### src/rtl/btb_access_sched_if.sv
// btb_access_sched_if: fetch lookup, branch update and BTB access bundle
interface btb_access_sched_if;
  logic        lk_valid;
  logic [31:0] lk_pc;
  logic        lk_ready;
  logic        up_valid;
  logic [31:0] up_pc;
  logic [31:0] up_tgt;
  logic        up_taken;
  logic        up_isb;
  logic        up_ready;
  logic        bt_en;
  logic        bt_we;
  logic [31:0] bt_pc;
  logic [31:0] bt_tgt;
  logic        bt_taken;
  logic        bt_isb;
  logic        rsp_stale;
  modport master (
    output lk_valid, lk_pc, up_valid, up_pc, up_tgt, up_taken, up_isb,
    input  lk_ready, up_ready, bt_en, bt_we, bt_pc, bt_tgt, bt_taken, bt_isb, rsp_stale
  );
  modport slave (
    input  lk_valid, lk_pc, up_valid, up_pc, up_tgt, up_taken, up_isb,
    output lk_ready, up_ready, bt_en, bt_we, bt_pc, bt_tgt, bt_taken, bt_isb, rsp_stale
  );
endinterface

### src/rtl/btb_access_sched.sv
// btb_access_sched: single-port BTB arbiter between fetch lookups and a 2-deep update FIFO
module btb_access_sched #(
  parameter int unsigned STARVE_MAX = 3
) (
  input  logic               clk,
  input  logic               rst_n,
  btb_access_sched_if.slave  bus
);
  localparam logic [1:0] SMAX = 2'(STARVE_MAX);
  typedef struct packed {
    logic [31:0] pc;
    logic [31:0] tgt;
    logic        taken;
    logic        isb;
  } ent_t;
  ent_t        mem_q [2];
  ent_t        mem_d [2];
  ent_t        head;
  logic [1:0]  count_q, count_d, starve_q, starve_d;
  logic        rd_q, rd_d, wr_q, wr_d;
  logic        lk_gnt, wr_gnt, push, hit;
  logic        bt_en_q, bt_en_d, bt_we_q, bt_we_d;
  logic [31:0] bt_pc_q, bt_pc_d, bt_tgt_q, bt_tgt_d;
  logic        bt_taken_q, bt_taken_d, bt_isb_q, bt_isb_d;
  logic        rsp_stale_q, rsp_stale_d;
  always_comb begin
    lk_gnt      = rst_n & bus.lk_valid & (count_q < 2'd2) & (starve_q < SMAX);
    wr_gnt      = rst_n & ~lk_gnt & (count_q != 2'd0);
    push        = bus.up_valid & (count_q < 2'd2);
    head        = mem_q[rd_q];
    // only entries already queued are compared; this cycle's push is not visible yet
    hit         = ((count_q != 2'd0) && (mem_q[rd_q].pc == bus.lk_pc)) ||
                  ((count_q == 2'd2) && (mem_q[~rd_q].pc == bus.lk_pc));
    mem_d       = mem_q;
    mem_d[wr_q] = push ? {bus.up_pc, bus.up_tgt, bus.up_taken, bus.up_isb} : mem_q[wr_q];
    count_d     = count_q + {1'b0, push} - {1'b0, wr_gnt};
    wr_d        = wr_q ^ push;
    rd_d        = rd_q ^ wr_gnt;
    starve_d    = (wr_gnt || count_q == 2'd0) ? 2'd0 : starve_q + {1'b0, lk_gnt};
    bt_en_d     = lk_gnt | wr_gnt;
    bt_we_d     = wr_gnt;
    bt_pc_d     = lk_gnt ? bus.lk_pc : wr_gnt ? head.pc : 32'd0;
    bt_tgt_d    = wr_gnt ? head.tgt : 32'd0;
    bt_taken_d  = wr_gnt & head.taken;
    bt_isb_d    = wr_gnt & head.isb;
    rsp_stale_d = lk_gnt & hit;
  end
  always_ff @(posedge clk) begin
    if (!rst_n) begin
      mem_q       <= '{default: '0};
      count_q     <= '0;
      starve_q    <= '0;
      rd_q        <= 1'b0;
      wr_q        <= 1'b0;
      bt_en_q     <= 1'b0;
      bt_we_q     <= 1'b0;
      bt_pc_q     <= '0;
      bt_tgt_q    <= '0;
      bt_taken_q  <= 1'b0;
      bt_isb_q    <= 1'b0;
      rsp_stale_q <= 1'b0;
    end else begin
      mem_q       <= mem_d;
      count_q     <= count_d;
      starve_q    <= starve_d;
      rd_q        <= rd_d;
      wr_q        <= wr_d;
      bt_en_q     <= bt_en_d;
      bt_we_q     <= bt_we_d;
      bt_pc_q     <= bt_pc_d;
      bt_tgt_q    <= bt_tgt_d;
      bt_taken_q  <= bt_taken_d;
      bt_isb_q    <= bt_isb_d;
      rsp_stale_q <= rsp_stale_d;
    end
  end
  assign bus.lk_ready  = lk_gnt;
  assign bus.up_ready  = count_q < 2'd2;
  assign bus.bt_en     = bt_en_q;
  assign bus.bt_we     = bt_we_q;
  assign bus.bt_pc     = bt_pc_q;
  assign bus.bt_tgt    = bt_tgt_q;
  assign bus.bt_taken  = bt_taken_q;
  assign bus.bt_isb    = bt_isb_q;
  assign bus.rsp_stale = rsp_stale_q;
endmodule

### src/flat_wrapper.sv
// flat-port wrapper written by rule: the top's interface ports become plain ports
module btb_access_sched_flat 
#(
  parameter int unsigned STARVE_MAX = 3
)
  (clk, rst_n, bus_lk_valid, bus_lk_pc, bus_up_valid, bus_up_pc, bus_up_tgt, bus_up_taken, bus_up_isb, bus_lk_ready, bus_up_ready, bus_bt_en, bus_bt_we, bus_bt_pc, bus_bt_tgt, bus_bt_taken, bus_bt_isb, bus_rsp_stale);
  btb_access_sched_if bus_i ();
  input  logic clk;
  input  logic rst_n;
  input wire logic [$bits(bus_i.lk_valid)-1:0] bus_lk_valid;
  input wire logic [$bits(bus_i.lk_pc)-1:0] bus_lk_pc;
  input wire logic [$bits(bus_i.up_valid)-1:0] bus_up_valid;
  input wire logic [$bits(bus_i.up_pc)-1:0] bus_up_pc;
  input wire logic [$bits(bus_i.up_tgt)-1:0] bus_up_tgt;
  input wire logic [$bits(bus_i.up_taken)-1:0] bus_up_taken;
  input wire logic [$bits(bus_i.up_isb)-1:0] bus_up_isb;
  output wire logic [$bits(bus_i.lk_ready)-1:0] bus_lk_ready;
  output wire logic [$bits(bus_i.up_ready)-1:0] bus_up_ready;
  output wire logic [$bits(bus_i.bt_en)-1:0] bus_bt_en;
  output wire logic [$bits(bus_i.bt_we)-1:0] bus_bt_we;
  output wire logic [$bits(bus_i.bt_pc)-1:0] bus_bt_pc;
  output wire logic [$bits(bus_i.bt_tgt)-1:0] bus_bt_tgt;
  output wire logic [$bits(bus_i.bt_taken)-1:0] bus_bt_taken;
  output wire logic [$bits(bus_i.bt_isb)-1:0] bus_bt_isb;
  output wire logic [$bits(bus_i.rsp_stale)-1:0] bus_rsp_stale;
  assign bus_i.lk_valid = bus_lk_valid;
  assign bus_i.lk_pc = bus_lk_pc;
  assign bus_i.up_valid = bus_up_valid;
  assign bus_i.up_pc = bus_up_pc;
  assign bus_i.up_tgt = bus_up_tgt;
  assign bus_i.up_taken = bus_up_taken;
  assign bus_i.up_isb = bus_up_isb;
  assign bus_lk_ready = bus_i.lk_ready;
  assign bus_up_ready = bus_i.up_ready;
  assign bus_bt_en = bus_i.bt_en;
  assign bus_bt_we = bus_i.bt_we;
  assign bus_bt_pc = bus_i.bt_pc;
  assign bus_bt_tgt = bus_i.bt_tgt;
  assign bus_bt_taken = bus_i.bt_taken;
  assign bus_bt_isb = bus_i.bt_isb;
  assign bus_rsp_stale = bus_i.rsp_stale;
  btb_access_sched #(.STARVE_MAX(STARVE_MAX)) u_core (.clk(clk), .rst_n(rst_n), .bus(bus_i));
endmodule
### config.mk
export PLATFORM = asap7
export DESIGN_NAME = btb_access_sched_flat
export DESIGN_NICKNAME = d
export VERILOG_FILES = /design/src/rtl/btb_access_sched_if.sv /design/src/rtl/btb_access_sched.sv /design/src/flat_wrapper.sv
export SDC_FILE = /design/constraint.sdc
export NUM_CORES = 1
export LEC_CHECK = 0
export BUFFER_PORTS_ARGS = -buffer_cell BUFx4_ASAP7_75t_R
export CAP_MARGIN = 15
export CORE_AREA = 2.5 2.5 21.3 21.5
export CORNER = TC
export DETAILED_ROUTE_END_ITERATION = 10
export DIE_AREA = 0 0 23.8 24
export PLACE_DENSITY = 0.69
export SYNTH_ARGS = -nofsm -noshare
export SYNTH_HDL_FRONTEND = slang
export SYNTH_SLANG_ARGS = --single-unit
### constraint.sdc
# times in ps, capacitances in fF
create_clock -name clk -period 390 [get_ports clk]
set_input_delay 39 -clock clk [delete_from_list [all_inputs] [get_ports clk]]
set_output_delay 39 -clock clk [all_outputs]
set_load 1 [all_outputs]
### asap7_excerpts/config.mk
# From asap7/config.mk (excerpt)
# A value set with ?= is a default, which the design's own settings replace.
export DONT_USE_CELLS          = *x1p*_ASAP7* *xp*_ASAP7*
export DONT_USE_CELLS          += SDF* ICG*
export MIN_ROUTING_LAYER       ?= M2
export MIN_CLK_ROUTING_LAYER   ?= M4
export MAX_ROUTING_LAYER       ?= M7
### asap7_excerpts/tech.lef
# From asap7/lef/asap7_tech_1x_201209.lef (excerpt)
LAYER M2
  TYPE ROUTING ;
  DIRECTION HORIZONTAL ;
  WIDTH 0.018 ;
  PITCH 0.045 0.036 ;
END M2
LAYER M3
  TYPE ROUTING ;
  DIRECTION VERTICAL ;
  PITCH 0.036 ;
  WIDTH 0.018 ;
END M3
LAYER M4
  TYPE ROUTING ;
  DIRECTION HORIZONTAL ;
  PITCH 0.048 ;
  WIDTH 0.024 ;
END M4
LAYER M5
  TYPE ROUTING ;
  DIRECTION VERTICAL ;
  PITCH 0.048 ;
  WIDTH 0.024 ;
END M5
LAYER M6
  TYPE ROUTING ;
  DIRECTION HORIZONTAL ;
  PITCH 0.064 ;
  WIDTH 0.032 ;
END M6
LAYER M7
  TYPE ROUTING ;
  DIRECTION VERTICAL ;
  PITCH 0.064 ;
  WIDTH 0.032 ;
  TYPE ROUTING ;
  DIRECTION VERTICAL ;
END M7
# From asap7/lef/asap7sc7p5t_28_R_1x_220121a.lef (excerpt)
SITE asap7sc7p5t
  CLASS CORE ;
  SIZE 0.054 BY 0.270 ;
END asap7sc7p5t
### asap7_excerpts/setRC.tcl
# From asap7/setRC.tcl (excerpt)
# kohm/um and fF/um, for estimates until the routed wires are extracted.
set_layer_rc -layer M2 -resistance 4.62311E-02 -capacitance 1.84542E-01
set_layer_rc -layer M3 -resistance 3.63251E-02 -capacitance 1.53955E-01
set_layer_rc -layer M4 -resistance 2.03083E-02 -capacitance 1.89434E-01
set_layer_rc -layer M5 -resistance 1.93005E-02 -capacitance 1.71593E-01
set_layer_rc -layer M6 -resistance 1.18619E-02 -capacitance 1.76146E-01
set_layer_rc -layer M7 -resistance 1.25311E-02 -capacitance 1.47030E-01
set_wire_rc -signal -resistance 3.23151E-02 -capacitance 1.73323E-01
set_wire_rc -clock -resistance 5.13971E-02 -capacitance 1.44549E-01
### asap7_excerpts/cells.lib
/* Excerpt of the cell library that the flow read, with its values unchanged. Cells: for some kinds
   of gate, the type with the most instances after synthesis (run 1). Some cells of the worst setup
   path after synthesis (run 1) are included. Delay tables are given for some arcs of that path, cut
   to the rows and columns near its slews and loads. Where several tables fit an arc's edges, the
   slowest sets its delay; tables that set no delay on this path are left out. Further tables are
   examples, with their first few index points only. All files have the units and conditions of the
   first. Other cells, attributes and tables are omitted. */
/* asap7/lib/NLDM/asap7sc7p5t_AO_RVT_TT_nldm_211120.lib.gz */
library (asap7sc7p5t_AO_RVT_TT_nldm_211120) {
  delay_model : table_lookup;
  capacitive_load_unit (1,ff);
  leakage_power_unit : "1pW";
  time_unit : "1ps";
  voltage_unit : "1V";
  nom_temperature : 25;
  nom_voltage : 0.7;
  operating_conditions (PVT_0P7V_25C) {
    process : 1;
    temperature : 25;
    voltage : 0.7;
  }
  lu_table_template (delay_template_7x7_x1) {
    variable_1 : input_net_transition;
    variable_2 : total_output_net_capacitance;
  }
  cell (AO22x1_ASAP7_75t_R) {
    area : 0.13122;
    pin (Y) {
      direction : output;
      function : "(A1 * A2) + (B1 * B2)";
      timing () {
        related_pin : "B1";
        timing_sense : positive_unate;
        timing_type : combinational;
        when : "(!A1 * A2 * B2)";
        cell_fall (delay_template_7x7_x1) {
          index_1 ("5, 10, 20");
          index_2 ("0.72, 1.44");
          values ( \
            "24.7831, 28.0948", \
            "26.1323, 29.4411", \
            "29.4518, 32.7635" \
          );
        }
      }
    }
    pin (A1) {
      direction : input;
      capacitance : 0.373286;
    }
    pin (A2) {
      direction : input;
      capacitance : 0.408576;
    }
    pin (B1) {
      direction : input;
      capacitance : 0.396932;
    }
    pin (B2) {
      direction : input;
      capacitance : 0.423442;
    }
  }
}
/* asap7/lib/NLDM/asap7sc7p5t_INVBUF_RVT_TT_nldm_220122.lib.gz */
library (asap7sc7p5t_INVBUF_RVT_TT_nldm_211120) {
  lu_table_template (delay_template_7x7_x1) {
    variable_1 : input_net_transition;
    variable_2 : total_output_net_capacitance;
  }
  cell (BUFx6f_ASAP7_75t_R) {
    area : 0.1458;
    pin (Y) {
      direction : output;
      function : "A";
      timing () {
        related_pin : "A";
        timing_sense : positive_unate;
        timing_type : combinational;
        cell_fall (delay_template_7x7_x1) {
          index_1 ("10, 20, 40");
          index_2 ("2.88, 5.76");
          values ( \
            "17.6858, 19.9362", \
            "21.2604, 23.4789", \
            "27.2737, 29.6023" \
          );
        }
      }
    }
    pin (A) {
      direction : input;
      capacitance : 1.20287;
    }
  }
}
/* asap7/lib/NLDM/asap7sc7p5t_OA_RVT_TT_nldm_211120.lib.gz */
library (asap7sc7p5t_OA_RVT_TT_nldm_211120) {
  power_lut_template (power_template_7x7_x1) {
    variable_1 : input_transition_time;
    variable_2 : total_output_net_capacitance;
  }
  cell (OA211x2_ASAP7_75t_R) {
    area : 0.11664;
    leakage_power () {
      value : 158.446;
    }
    pin (Y) {
      direction : output;
      function : "(A1 * B * C) + (A2 * B * C)";
      internal_power () {
        related_pin : "C";
        when : "(!A1 * A2 * B)";
        rise_power (power_template_7x7_x1) {
          index_1 ("5, 10");
          index_2 ("1.44, 2.88, 5.76");
          values ( \
            "0.182451, 0.188444, 0.196101", \
            "0.18054, 0.186668, 0.194851" \
          );
        }
      }
    }
    pin (A1) {
      direction : input;
      capacitance : 0.488092;
    }
    pin (A2) {
      direction : input;
      capacitance : 0.516908;
    }
    pin (B) {
      direction : input;
      capacitance : 0.393812;
    }
    pin (C) {
      direction : input;
      capacitance : 0.404454;
    }
  }
}
/* asap7/lib/NLDM/asap7sc7p5t_SEQ_RVT_TT_nldm_220123.lib */
library (asap7sc7p5t_SEQ_RVT_TT_nldm_220123) {
  lu_table_template (delay_template_7x7) {
    variable_1 : input_net_transition;
    variable_2 : total_output_net_capacitance;
  }
  power_lut_template (passive_power_template_7x1) {
    variable_1 : input_transition_time;
  }
  cell (DFFHQNx1_ASAP7_75t_R) {
    area : 0.2916;
    leakage_power () {
      value : 229.737;
    }
    pin (QN) {
      direction : output;
      function : "IQN";
      timing () {
        related_pin : "CLK";
        timing_sense : non_unate;
        timing_type : rising_edge;
        cell_fall (delay_template_7x7) {
          index_1 ("5, 10");
          index_2 ("1.44, 2.88, 5.76, 11.52");
          values ( \
            "50.6291, 58.9449, 71.3712, 92.0028", \
            "52.3665, 60.6831, 73.1098, 93.7363" \
          );
        }
      }
    }
    pin (CLK) {
      direction : input;
      capacitance : 0.474736;
      internal_power () {
        when : "(!D * !QN)";
        fall_power (passive_power_template_7x1) {
          index_1 ("5, 10");
          values ( \
            "0.573837, 0.570405" \
          );
        }
      }
    }
    pin (D) {
      direction : input;
      capacitance : 0.558822;
    }
    ff (IQN,IQNN) {
      clocked_on : "CLK";
      next_state : "!D";
    }
  }
}
/* asap7/lib/NLDM/asap7sc7p5t_SIMPLE_RVT_TT_nldm_211120.lib.gz */
library (asap7sc7p5t_SIMPLE_RVT_TT_nldm_211120) {
  lu_table_template (delay_template_7x7_x1) {
    variable_1 : input_net_transition;
    variable_2 : total_output_net_capacitance;
  }
  cell (AND2x2_ASAP7_75t_R) {
    area : 0.08748;
    pin (Y) {
      direction : output;
      function : "(A * B)";
      timing () {
        related_pin : "A";
        timing_sense : positive_unate;
        timing_type : combinational;
        cell_fall (delay_template_7x7_x1) {
          index_1 ("5, 10, 20");
          index_2 ("1.44, 2.88");
          values ( \
            "19.9919, 23.1239", \
            "21.725, 24.9537", \
            "25.4196, 28.5315" \
          );
        }
      }
    }
    pin (A) {
      direction : input;
      capacitance : 0.483326;
    }
    pin (B) {
      direction : input;
      capacitance : 0.526322;
    }
  }
  cell (NAND2x1_ASAP7_75t_R) {
    area : 0.08748;
    leakage_power () {
      value : 91.2355;
    }
    pin (Y) {
      direction : output;
      function : "(!A) + (!B)";
    }
    pin (A) {
      direction : input;
      capacitance : 0.990183;
    }
    pin (B) {
      direction : input;
      capacitance : 0.990331;
    }
  }
  cell (NOR2x1_ASAP7_75t_R) {
    area : 0.08748;
    pin (Y) {
      direction : output;
      function : "(!A * !B)";
      timing () {
        related_pin : "A";
        timing_sense : negative_unate;
        timing_type : combinational;
        cell_rise (delay_template_7x7_x1) {
          index_1 ("10, 20");
          index_2 ("0.72, 1.44");
          values ( \
            "11.0345, 13.9278", \
            "13.4771, 16.6966" \
          );
        }
      }
    }
    pin (A) {
      direction : input;
      capacitance : 1.00136;
    }
    pin (B) {
      direction : input;
      capacitance : 1.01718;
    }
  }
  cell (OR4x1_ASAP7_75t_R) {
    area : 0.10206;
    pin (Y) {
      direction : output;
      function : "(A) + (B) + (C) + (D)";
      timing () {
        related_pin : "D";
        timing_sense : positive_unate;
        timing_type : combinational;
        cell_fall (delay_template_7x7_x1) {
          index_1 ("5, 10, 20");
          index_2 ("0.72, 1.44");
          values ( \
            "36.674, 40.7448", \
            "37.6846, 41.7428", \
            "39.549, 43.6281" \
          );
        }
      }
    }
    pin (A) {
      direction : input;
      capacitance : 0.596175;
    }
    pin (B) {
      direction : input;
      capacitance : 0.551855;
    }
    pin (C) {
      direction : input;
      capacitance : 0.547777;
    }
    pin (D) {
      direction : input;
      capacitance : 0.567232;
    }
  }
}
Use of the excerpt's cells after synthesis (run 1)
- cells by type (cell type ; number ; area (µm²)):
    DFFHQNx1 ; 207 ; 60.361
    NAND2x1 ; 169 ; 14.784
    OA211x2 ; 168 ; 19.596
    AND2x2 ; 34 ; 2.974
    BUFx6f ; 3 ; 0.437
    AO22x1 ; 3 ; 0.394
    OR4x1 ; 1 ; 0.102
    NOR2x1 ; 1 ; 0.087
    other types (20) ; 342 ; 26.608
    all cells ; 928 ; 125.344

Worst setup path after synthesis (run 1), arc by arc
OpenSTA, ideal clock, no wires.
- path type: register to register
- clock arrival at the launching flip-flop: 0.0 ps
- arcs (cell type ; arc ; edges ; slew at the input (ps) ; fanout ; load (fF) ; arc delay (ps) ; output arrival (ps)):
    DFFHQNx1 ; CLK to QN ; rise to fall ; 0.0 ; 3 ; 2.93 ; 57.4 ; 57.4
    BUFx6f ; A to Y ; fall to fall ; 35.3 ; 10 ; 5.43 ; 27.9 ; 85.3
    BUFx6f ; A to Y ; fall to fall ; 11.7 ; 10 ; 4.70 ; 19.7 ; 105.0
    AND2x2 ; A to Y ; fall to fall ; 10.1 ; 1 ; 0.57 ; 19.8 ; 124.8
    AO21x1 ; B to Y ; fall to fall ; 7.4 ; 3 ; 1.99 ; 26.5 ; 151.3
    AO22x1 ; B1 to Y ; fall to fall ; 18.2 ; 1 ; 0.57 ; 28.1 ; 179.4
    OR4x1 ; D to Y ; fall to fall ; 10.3 ; 1 ; 1.00 ; 39.3 ; 218.8
    NOR2x1 ; A to Y ; fall to rise ; 16.1 ; 1 ; 0.59 ; 12.0 ; 230.7
    AND4x2 ; A to Y ; rise to rise ; 11.8 ; 1 ; 0.56 ; 31.3 ; 262.1
- arrival: 262.1 ps
- data required time: 369.5 ps
- path slack: 107.5 ps

==> impl_metrics.env, run 1 <==
export IMPL_rsz0062_at_grt="no"
export IMPL_synthDominantCellAreaShare_pct=48.2
export IMPL_h_tree_depth=1
export IMPL_period_share_pct=95.0
export IMPL_syn_nets=1030
export IMPL_clk_pin_slew_ps=15
export IMPL_power_density_nw_per_um2=9960
export IMPL_cts_buffer_depth=3
export IMPL_report_final_setup_viol=0
export IMPL_cp_depth=5
export IMPL_hp_class="primary input to register"
export IMPL_overflow=0
export IMPL_gp_congestion=0.541
export IMPL_drive_gt1_share_pct=51.4
export IMPL_m2Wirelength_um=1220
export IMPL_clk_latency_ps=97
export IMPL_vdd_drop_max_v=0.00257
export IMPL_coreArea_um2=349
export IMPL_path_class="register to output port"
export IMPL_rows=69
export IMPL_postCtsSetupBuffers=0
export IMPL_hold_viol=0
export IMPL_port_buffer_count=172
export IMPL_synth_area_leaders="DFFHQNx1 48%, OA211x2 16%, NAND2x1 12%"
export IMPL_drt_pass1_iter_count=4
export IMPL_critPathCaptureType="output port"
export IMPL_drtIter0Drc=257
export IMPL_reg2reg_depth=7
export IMPL_die_y_um=24
export IMPL_whs_path_depth=4
export IMPL_vias=9302
export IMPL_num_nets_final=1371
export IMPL_ant_nets=0
export IMPL_max_clock_freq_mhz=2700
export IMPL_io_pins=173
export IMPL_syn_avg_cell_area_um2=0.135
export IMPL_areaGrowthSynthToFinish_pct=30.8
export IMPL_die_w_um=23.8
export IMPL_diodes=0
export IMPL_viasPerCell=6.54
export IMPL_place_ws_ps=53.5
export IMPL_min_to="u_core.count_q[1]"
export IMPL_final_cells=1422
export IMPL_p_leak_uw=0.149
export IMPL_reg2reg_from="u_core.rd_q"
export IMPL_critPathBufInv=3
export IMPL_final_max_slew_violation_count=0
export IMPL_required_ps=351
export IMPL_yosys_warnings=1
export IMPL_finalSetupTns_ps=0
export IMPL_drc=0
export IMPL_route_m4_wl_um=354
export IMPL_r2r_slack_ps=65
export IMPL_grt_max_degree=137
export IMPL_grt_pass1_wl_um=4710
export IMPL_top_layer="M5"
export IMPL_numPlacedInstances=1180
export IMPL_finalClockSkew_ps=7.48
export IMPL_netlist_instances=928
export IMPL_cpMaxStageDelayCell="DFFHQNx1"
export IMPL_arrival_ps=332
export IMPL_crit_fanout=25
export IMPL_path_cells="AND3x1, OAI21x1, INVx2, BUFx4f, BUFx4"
export IMPL_status="finished clean"
export IMPL_cts_sinks=207
export IMPL_worst_pin_slew_ps=174
export IMPL_synth_distinct_cells=28
export IMPL_dp_hpwl_um=2100
export IMPL_cts_buffers=26
export IMPL_postRouteWirelength_um=3060
export IMPL_relSlewSlack_pct=45.7
export IMPL_layout_setup_ws_ps=19.5
export IMPL_post_drt_wl_per_cell_um=2.15
export IMPL_finalCriticalPeriod_ps=371
export IMPL_cts_root_buf="BUFx4"
export IMPL_synth_seq_cells=207
export IMPL_die_area_um2=571
export IMPL_min_from="bus_up_valid"
export IMPL_max_cap_violations=0
export IMPL_tritoncts="done"
export IMPL_start_util_pct=35.9
export IMPL_yosysTopAreaCell="DFFHQNx1"
export IMPL_dr_wl_m3_um=1350
export IMPL_worstSetupStartpointType="register"
export IMPL_critical_path_top_delay_family="buffers and inverters"
export IMPL_first_global_vias=8676
export IMPL_layout_common_cells="206 x BUFx2, 206 x DFFHQNx1, 175 x BUFx4"
export IMPL_netlist_area_um2=125
export IMPL_slowest_delay_ps=65
export IMPL_ys_seq_area_share_pct=48.2
export IMPL_timing_rr_end="u_core.bus.rsp_stale"
export IMPL_grt_total_usage_pct=6.28
export IMPL_hold_ws_ps=6.62
## routing by layer
layer  global-route usage, %  vias up
M7                         0        -
M1                         -     3775
M5                      1.66        0
M6                         0        0
M4                      2.87       99
M3                      11.9      493
M2                      14.3     4935
## kinds of logic after synthesis
| kind of cell | Yosys count | synth area share, % |
|---|---|---|
| AO/OA/AOI/OAI | 251 | 22.8 |
| XOR/XNOR | 19 | 2.43 |
| buffers and inverters | 197 | 8.81 |
| AND/OR/NAND/NOR | 254 | 17.9 |
| flip-flops | 207 | 48.2 |
## sequential cells by signal, indices dropped and copies added (netlist names)
signal	cells
u_core.mem_q	132
u_core.bus.bt_pc	32
u_core.bus.bt_tgt	32
u_core.count_q	2
u_core.starve_q	2
u_core.bus.bt_en	1
u_core.bus.bt_isb	1
u_core.bus.bt_taken	1
u_core.bus.bt_we	1
u_core.bus.rsp_stale	1
u_core.rd_q	1
u_core.wr_q	1
## where the power goes
group	switching, uW	total (uW)	internal (uW)	leakage, uW
Clock	225	516	291	0.00826
Sequential	30.1	730	700	0.0465
Combinational	174	386	212	0.0944
## layout make-up
| class | count | area [um^2] |
|---|---|---|
| tap | 138 | 4.02 |
| inverter | 125 | 5.50 |
| clock buffer | 41 | 6.09 |
| multi-input combinational | 524 | 53.9 |
| fill | 1620 | 185 |
| clock inverter | 2 | 0.190 |
| sequential | 207 | 60.4 |
| timing repair buffer | 385 | 33.8 |
## per-stage QoR
| step | utilization [%] | total power (uW) | cell area, um^2 |
|---|---|---|---|
| after floorplan | - | 1020 | 125 |
| after detailed placement | 41.0 | 1100 | 143 |
| after global routing | 47.0 | 1680 | 164 |
| after global placement | 41.0 | 1100 | 143 |
| final | 47.0 | 1630 | 164 |
| after CTS | 47.0 | 1640 | 164 |
## repair_timing
action                                  4_1_cts  5_1_grt
hold endpoints to repair                    169        0
resized for setup                             0        1
endpoints found under the setup margin        0        1
hold buffers                                199        0
## cell usage after synthesis
| cell type | number |
|---|---|
| AOI21x1 | 23 |
| XNOR2x2 | 18 |
| OA22x2 | 2 |
| OAI22x1 | 5 |
| XOR2x2 | 1 |
| BUFx6f | 3 |
| OA211x2 | 168 |
| AO21x1 | 44 |
| DFFHQNx1 | 207 |
| INVx2 | 2 |
| NOR2x1 | 1 |
| AOI221x1 | 3 |
| OAI21x1 | 1 |
| AND5x1 | 2 |
| BUFx4f | 1 |
| AO221x1 | 1 |
| OR2x2 | 4 |
| AND4x1 | 4 |
| INVx1 | 123 |
| OR4x1 | 1 |
| NAND2x1 | 169 |
| AND3x1 | 38 |
| AND2x2 | 34 |
| BUFx3 | 2 |
| BUFx2 | 66 |
| AO22x1 | 3 |
| OA21x2 | 1 |
| AND4x2 | 1 |
## worst max path at each step
stage | start | end | slack [ps]
3_5_place_dp | u_core.rd_q | u_core.bus.rsp_stale | 54
4_1_cts | u_core.count_q[1] | bus_lk_ready | 7
6_report | u_core.count_q[1] | bus_lk_ready | 19
3_3_place_gp | u_core.rd_q | u_core.bus.rsp_stale | 57
5_1_grt | u_core.count_q[1] | bus_lk_ready | 4
2_1_floorplan | u_core.rd_q | u_core.bus.rsp_stale | 107
## worst min-delay path, cell delays in order
cell and delay [ps]:
BUFx2 16, BUFx4 26, AO21x1 20, AND3x1 16
No activity file was read; power rests on OpenSTA's default activity.
==> run 2, diff against run 1 <==
--- a/config.mk
+++ b/config.mk
@@ -5,13 +5,13 @@
 export SDC_FILE = /design/constraint.sdc
 export NUM_CORES = 1
 export LEC_CHECK = 0
-export BUFFER_PORTS_ARGS = -buffer_cell BUFx4_ASAP7_75t_R
 export CAP_MARGIN = 15
 export CORE_AREA = 2.5 2.5 21.3 21.5
 export CORNER = TC
 export DETAILED_ROUTE_END_ITERATION = 10
 export DIE_AREA = 0 0 23.8 24
-export PLACE_DENSITY = 0.69
+export DONT_BUFFER_PORTS = 1
+export PLACE_DENSITY = 0.64
 export SYNTH_ARGS = -nofsm -noshare
 export SYNTH_HDL_FRONTEND = slang
 export SYNTH_SLANG_ARGS = --single-unit
==> impl_metrics.env, run 2 (synthesis results as in run 1) <==
export IMPL_grt_max_degree=139
export IMPL_relSlewSlack_pct=27.9
export IMPL_cts_buffer_depth=3
export IMPL_overflow=0
export IMPL_worstSetupStartpointType="register"
export IMPL_drive_gt1_share_pct=53.9
export IMPL_grt_pass1_wl_um=4590
export IMPL_tritoncts="done"
export IMPL_period_share_pct=88.1
export IMPL_rsz0062_at_grt="no"
export IMPL_grt_total_usage_pct=6.25
export IMPL_whs_path_depth=4
export IMPL_dr_wl_m3_um=1530
export IMPL_final_area_um2=165
export IMPL_drt_pass1_iter_count=6
export IMPL_rows=69
export IMPL_cts_buffers=26
export IMPL_reg2reg_from="u_core.rd_q"
export IMPL_cts_root_buf="BUFx4"
export IMPL_postRouteWirelength_um=3390
export IMPL_clk_latency_ps=99
export IMPL_dpl_instance_area_um2=125
export IMPL_power_density_nw_per_um2=10500
export IMPL_finalSetupTns_ps=0
export IMPL_post_drt_wl_per_cell_um=2.27
export IMPL_finalClockSkew_ps=7.69
export IMPL_m2Wirelength_um=1280
export IMPL_drc=0
export IMPL_ant_nets=0
export IMPL_required_ps=351
export IMPL_io_pins=173
export IMPL_hold_viol=0
export IMPL_vdd_drop_max_v=0.00244
export IMPL_num_nets_final=1436
export IMPL_report_final_setup_viol=0
export IMPL_final_max_slew_violation_count=0
export IMPL_reg2reg_depth=7
export IMPL_crit_fanout=35
export IMPL_viasPerCell=6.70
export IMPL_worst_pin_slew_ps=231
export IMPL_drtIter0Drc=288
export IMPL_diodes=0
export IMPL_r2r_slack_ps=56
export IMPL_vias=9993
export IMPL_path_class="register to output port"
export IMPL_max_cap_violations=0
export IMPL_areaGrowthSynthToFinish_pct=31.6
export IMPL_die_area_um2=571
export IMPL_port_buffer_count=0
export IMPL_coreArea_um2=349
export IMPL_finalCriticalPeriod_ps=344
export IMPL_regMostFlops="u_core.mem_q"
export IMPL_gp_congestion=0.577
export IMPL_h_tree_depth=1
export IMPL_cts_sinks=207
export IMPL_die_w_um=23.8
export IMPL_dp_hpwl_um=2040
export IMPL_critPathCaptureType="output port"
export IMPL_status="finished clean"
export IMPL_largest_reg_flops=132
export IMPL_max_clock_freq_mhz=2910
export IMPL_p_leak_uw=0.146
export IMPL_min_to="u_core.bus.bt_pc[3]"
export IMPL_min_from="bus_lk_pc[3]"
export IMPL_timing_rr_end="u_core.bus.rsp_stale"
export IMPL_layout_common_cells="441 x BUFx2, 206 x DFFHQNx1, 169 x NAND2x1"
export IMPL_clk_pin_slew_ps=16
export IMPL_layout_commonest_cell="BUFx2"
export IMPL_finish_utilization_pct=47.3
export IMPL_route_m4_wl_um=441
export IMPL_first_global_vias=8018
export IMPL_hp_class="primary input to register"
export IMPL_arrival_ps=305
export IMPL_start_util_pct=35.9
export IMPL_die_y_um=24
## run 2: worst max path at each step
| stage | cells after the start | slack, ps | end | startpoint |
|---|---|---|---|---|
| 5_1_grt | 4 | 34 | bus_lk_ready | u_core.count_q[1] |
| 2_1_floorplan | 8 | 107 | u_core.bus.rsp_stale | u_core.rd_q |
| 4_1_cts | 4 | 43 | bus_lk_ready | u_core.count_q[1] |
| 3_3_place_gp | 7 | 58 | u_core.bus.rsp_stale | u_core.rd_q |
| 6_report | 4 | 46 | bus_lk_ready | u_core.count_q[1] |
| 3_5_place_dp | 7 | 56 | u_core.bus.rsp_stale | u_core.rd_q |
## run 2: metal layers
metal	track usage, %	up-vias	share of wire, %
M2	13.7	5283	38
M7	0	-	0
M4	3.84	103	13
M5	2.49	0	4.2
M3	10.9	698	45
M1	-	3909	-
M6	0	0	0
## run 2: per-stage QoR
stage	total power (uW)	setup slack [ps]	hold WS (ps)	std cells
2_1_floorplan	1020	107	47.2	928
3_3_place_gp	1040	57.6	47.4	1008
3_5_place_dp	1040	56.5	47.7	1008
4_1_cts	1680	42.5	-48.5	1269
5_1_grt	1780	34.2	0.0300	1491
6_report	1730	46.3	4.09	1491
## run 2: critical path: stages (launching register included)
cell and delay (ps):
DFFHQNx1 70, AND3x1 40, OAI21x1 23, INVx2 12, BUFx3 49
## run 2: cell type report
cell class	instances	area, um^2
repair buffers	450	33.4
multi-input cells	524	53.9
clock buffers	47	7.70
fillers	1552	184
well taps	138	4.02
flip-flops and latches	207	60.4
inverters	125	5.50
## run 2: what timing repair did
item / in CTS / in global routing
gates resized for setup: 0 / 0
hold endpoints to repair: 171 / 120
setup buffers: 0 / 0
hold buffers: 214 / 222
## run 2: power by group
part	total, uW	internal, uW	switching (uW)
logic	393	207	185
clock network	608	375	234
registers	730	700	29.9
==> run 3, diff against run 2 <==
--- a/config.mk
+++ b/config.mk
@@ -11,7 +11,7 @@
 export DETAILED_ROUTE_END_ITERATION = 10
 export DIE_AREA = 0 0 23.8 24
 export DONT_BUFFER_PORTS = 1
-export PLACE_DENSITY = 0.64
+export PLACE_DENSITY_LB_ADDON = 0.1
 export SYNTH_ARGS = -nofsm -noshare
 export SYNTH_HDL_FRONTEND = slang
 export SYNTH_SLANG_ARGS = --single-unit
==> impl_metrics.env, run 3 (synthesis results as in run 1) <==
export IMPL_status="finished clean"
export IMPL_route_m4_wl_um=361
export IMPL_max_cap_violations=0
export IMPL_num_nets_final=1445
export IMPL_cts_buffer_depth=3
export IMPL_finalClockSkew_ps=9.00
export IMPL_final_max_slew_violation_count=0
export IMPL_overflow=0
export IMPL_arrival_ps=302
export IMPL_critPathBufInv=2
export IMPL_min_to="u_core.bus.rsp_stale"
export IMPL_r2r_slack_ps=64
export IMPL_period_share_pct=87.4
export IMPL_postCtsSetupBuffers=0
export IMPL_whs_path_depth=5
export IMPL_globalRoutem2Util_pct=14.4
export IMPL_dp_hpwl_um=2130
export IMPL_vias=9662
export IMPL_regMostFlops="u_core.mem_q"
export IMPL_viasPerCell=6.45
export IMPL_power_density_nw_per_um2=10200
export IMPL_hold_viol=0
export IMPL_required_ps=351
export IMPL_tritoncts="done"
export IMPL_grt_pass1_wl_um=4690
export IMPL_drt_pass1_iter_count=4
export IMPL_h_tree_depth=1
export IMPL_hold_ws_ps=5.50
export IMPL_ant_nets=0
export IMPL_largest_reg_flops=132
export IMPL_worstSetupStartpoint="u_core.count_q[1]"
export IMPL_grt_max_degree=138
export IMPL_finalSetupTns_ps=0
export IMPL_rsz0062_at_grt="no"
export IMPL_areaGrowthSynthToFinish_pct=31.7
export IMPL_clk_latency_ps=101
export IMPL_clk_pin_slew_ps=15
export IMPL_reg2reg_depth=7
export IMPL_path_cells="AND3x1, OAI21x1, INVx2, BUFx3"
export IMPL_min_from="bus_lk_pc[3]"
export IMPL_holdBufCountCts=213
export IMPL_final_cells=1499
export IMPL_die_w_um=23.8
export IMPL_cpMaxStageDelayCell="DFFHQNx1"
export IMPL_drtIter0Drc=233
export IMPL_p_leak_uw=0.145
export IMPL_path_class="register to output port"
export IMPL_m2Wirelength_um=1370
export IMPL_die_area_um2=571
export IMPL_critPathCaptureType="output port"
export IMPL_crit_fanout=35
export IMPL_finish_utilization_pct=47.3
export IMPL_worstSetupStartpointType="register"
export IMPL_worst_pin_slew_ps=179
export IMPL_dr_wl_m3_um=1460
export IMPL_busiest_layer="M2"
export IMPL_first_global_vias=8045
export IMPL_post_drt_wl_per_cell_um=2.24
export IMPL_die_y_um=24
export IMPL_start_util_pct=35.9
export IMPL_layout_common_cells="447 x BUFx2, 206 x DFFHQNx1, 169 x NAND2x1"
export IMPL_grtUsagem3_pct=11.4
export IMPL_hp_class="primary input to register"
export IMPL_numPlacedInstances=1009
export IMPL_slowest_delay_ps=73
export IMPL_layout_commonest_cell="BUFx2"
export IMPL_critical_path_top_delay_family="flip-flops"
export IMPL_cts_root_buf="BUFx4"
export IMPL_io_pins=173
export IMPL_reg2reg_from="u_core.rd_q"
export IMPL_diodes=0
export IMPL_relSlewSlack_pct=44.0
export IMPL_port_buffer_count=0
export IMPL_timing_rr_end="u_core.bus.rsp_stale"
export IMPL_vdd_drop_max_v=0.00268
export IMPL_grt_total_usage_pct=6.44
export IMPL_finalCriticalPeriod_ps=341
export IMPL_postRouteWirelength_um=3360
export IMPL_gp_congestion=0.559
export IMPL_drive_gt1_share_pct=54.2
export IMPL_coreArea_um2=349
export IMPL_cts_buffers=27
export IMPL_grtUsagem4_pct=3.55
export IMPL_max_clock_freq_mhz=2930
export IMPL_drc=0
export IMPL_cts_sinks=207
export IMPL_rows=69
export IMPL_report_final_setup_viol=0
export IMPL_num_fill_cells=1789
## run 3: area by class of cell
cell class | count | area [um^2] | area share [%]
Clock buffer | 45 | 6.91 | 4.19
Multi-Input combinational cell | 524 | 53.9 | 32.7
Clock inverter | 2 | 0.146 | 0.0883
Inverter | 125 | 5.50 | 3.33
Tap cell | 138 | 4.02 | 2.44
Sequential cell | 207 | 60.4 | 36.6
Timing Repair Buffer | 458 | 34.2 | 20.7
## run 3: layer usage
| layer | up-vias | share of wire, % |
|---|---|---|
| M7 | - | 0 |
| M6 | 0 | 0 |
| M5 | 0 | 5.2 |
| M4 | 114 | 11 |
| M3 | 493 | 43 |
| M2 | 5129 | 41 |
| M1 | 3926 | - |
## run 3: how the worst max path moves through the flow
stage,endpoint,depth (start not counted)
floorplan,u_core.bus.rsp_stale,8
global placement,u_core.bus.rsp_stale,7
detailed placement,u_core.bus.rsp_stale,7
CTS,bus_lk_ready,4
global route,bus_lk_ready,4
finish,bus_lk_ready,4
## run 3: stage by stage
stage,setup WS [ps],cell area [um^2],power (uW)
global placement,63.9,126,1040
global route,25.5,165,1740
detailed placement,62.1,126,1040
CTS,35.2,148,1650
floorplan,107,125,1020
finish,49.1,165,1690
## run 3: worst min-delay path, cell delays in order
cell	delay, ps
BUFx2	13
BUFx2	21
AOI221x1	14
AND4x1	15
AND4x2	17
## run 3: power by group
part           internal [uW]  switching [uW]
clock                    332             235
combinational            208             182
sequential               700            30.8
total                   1240             448
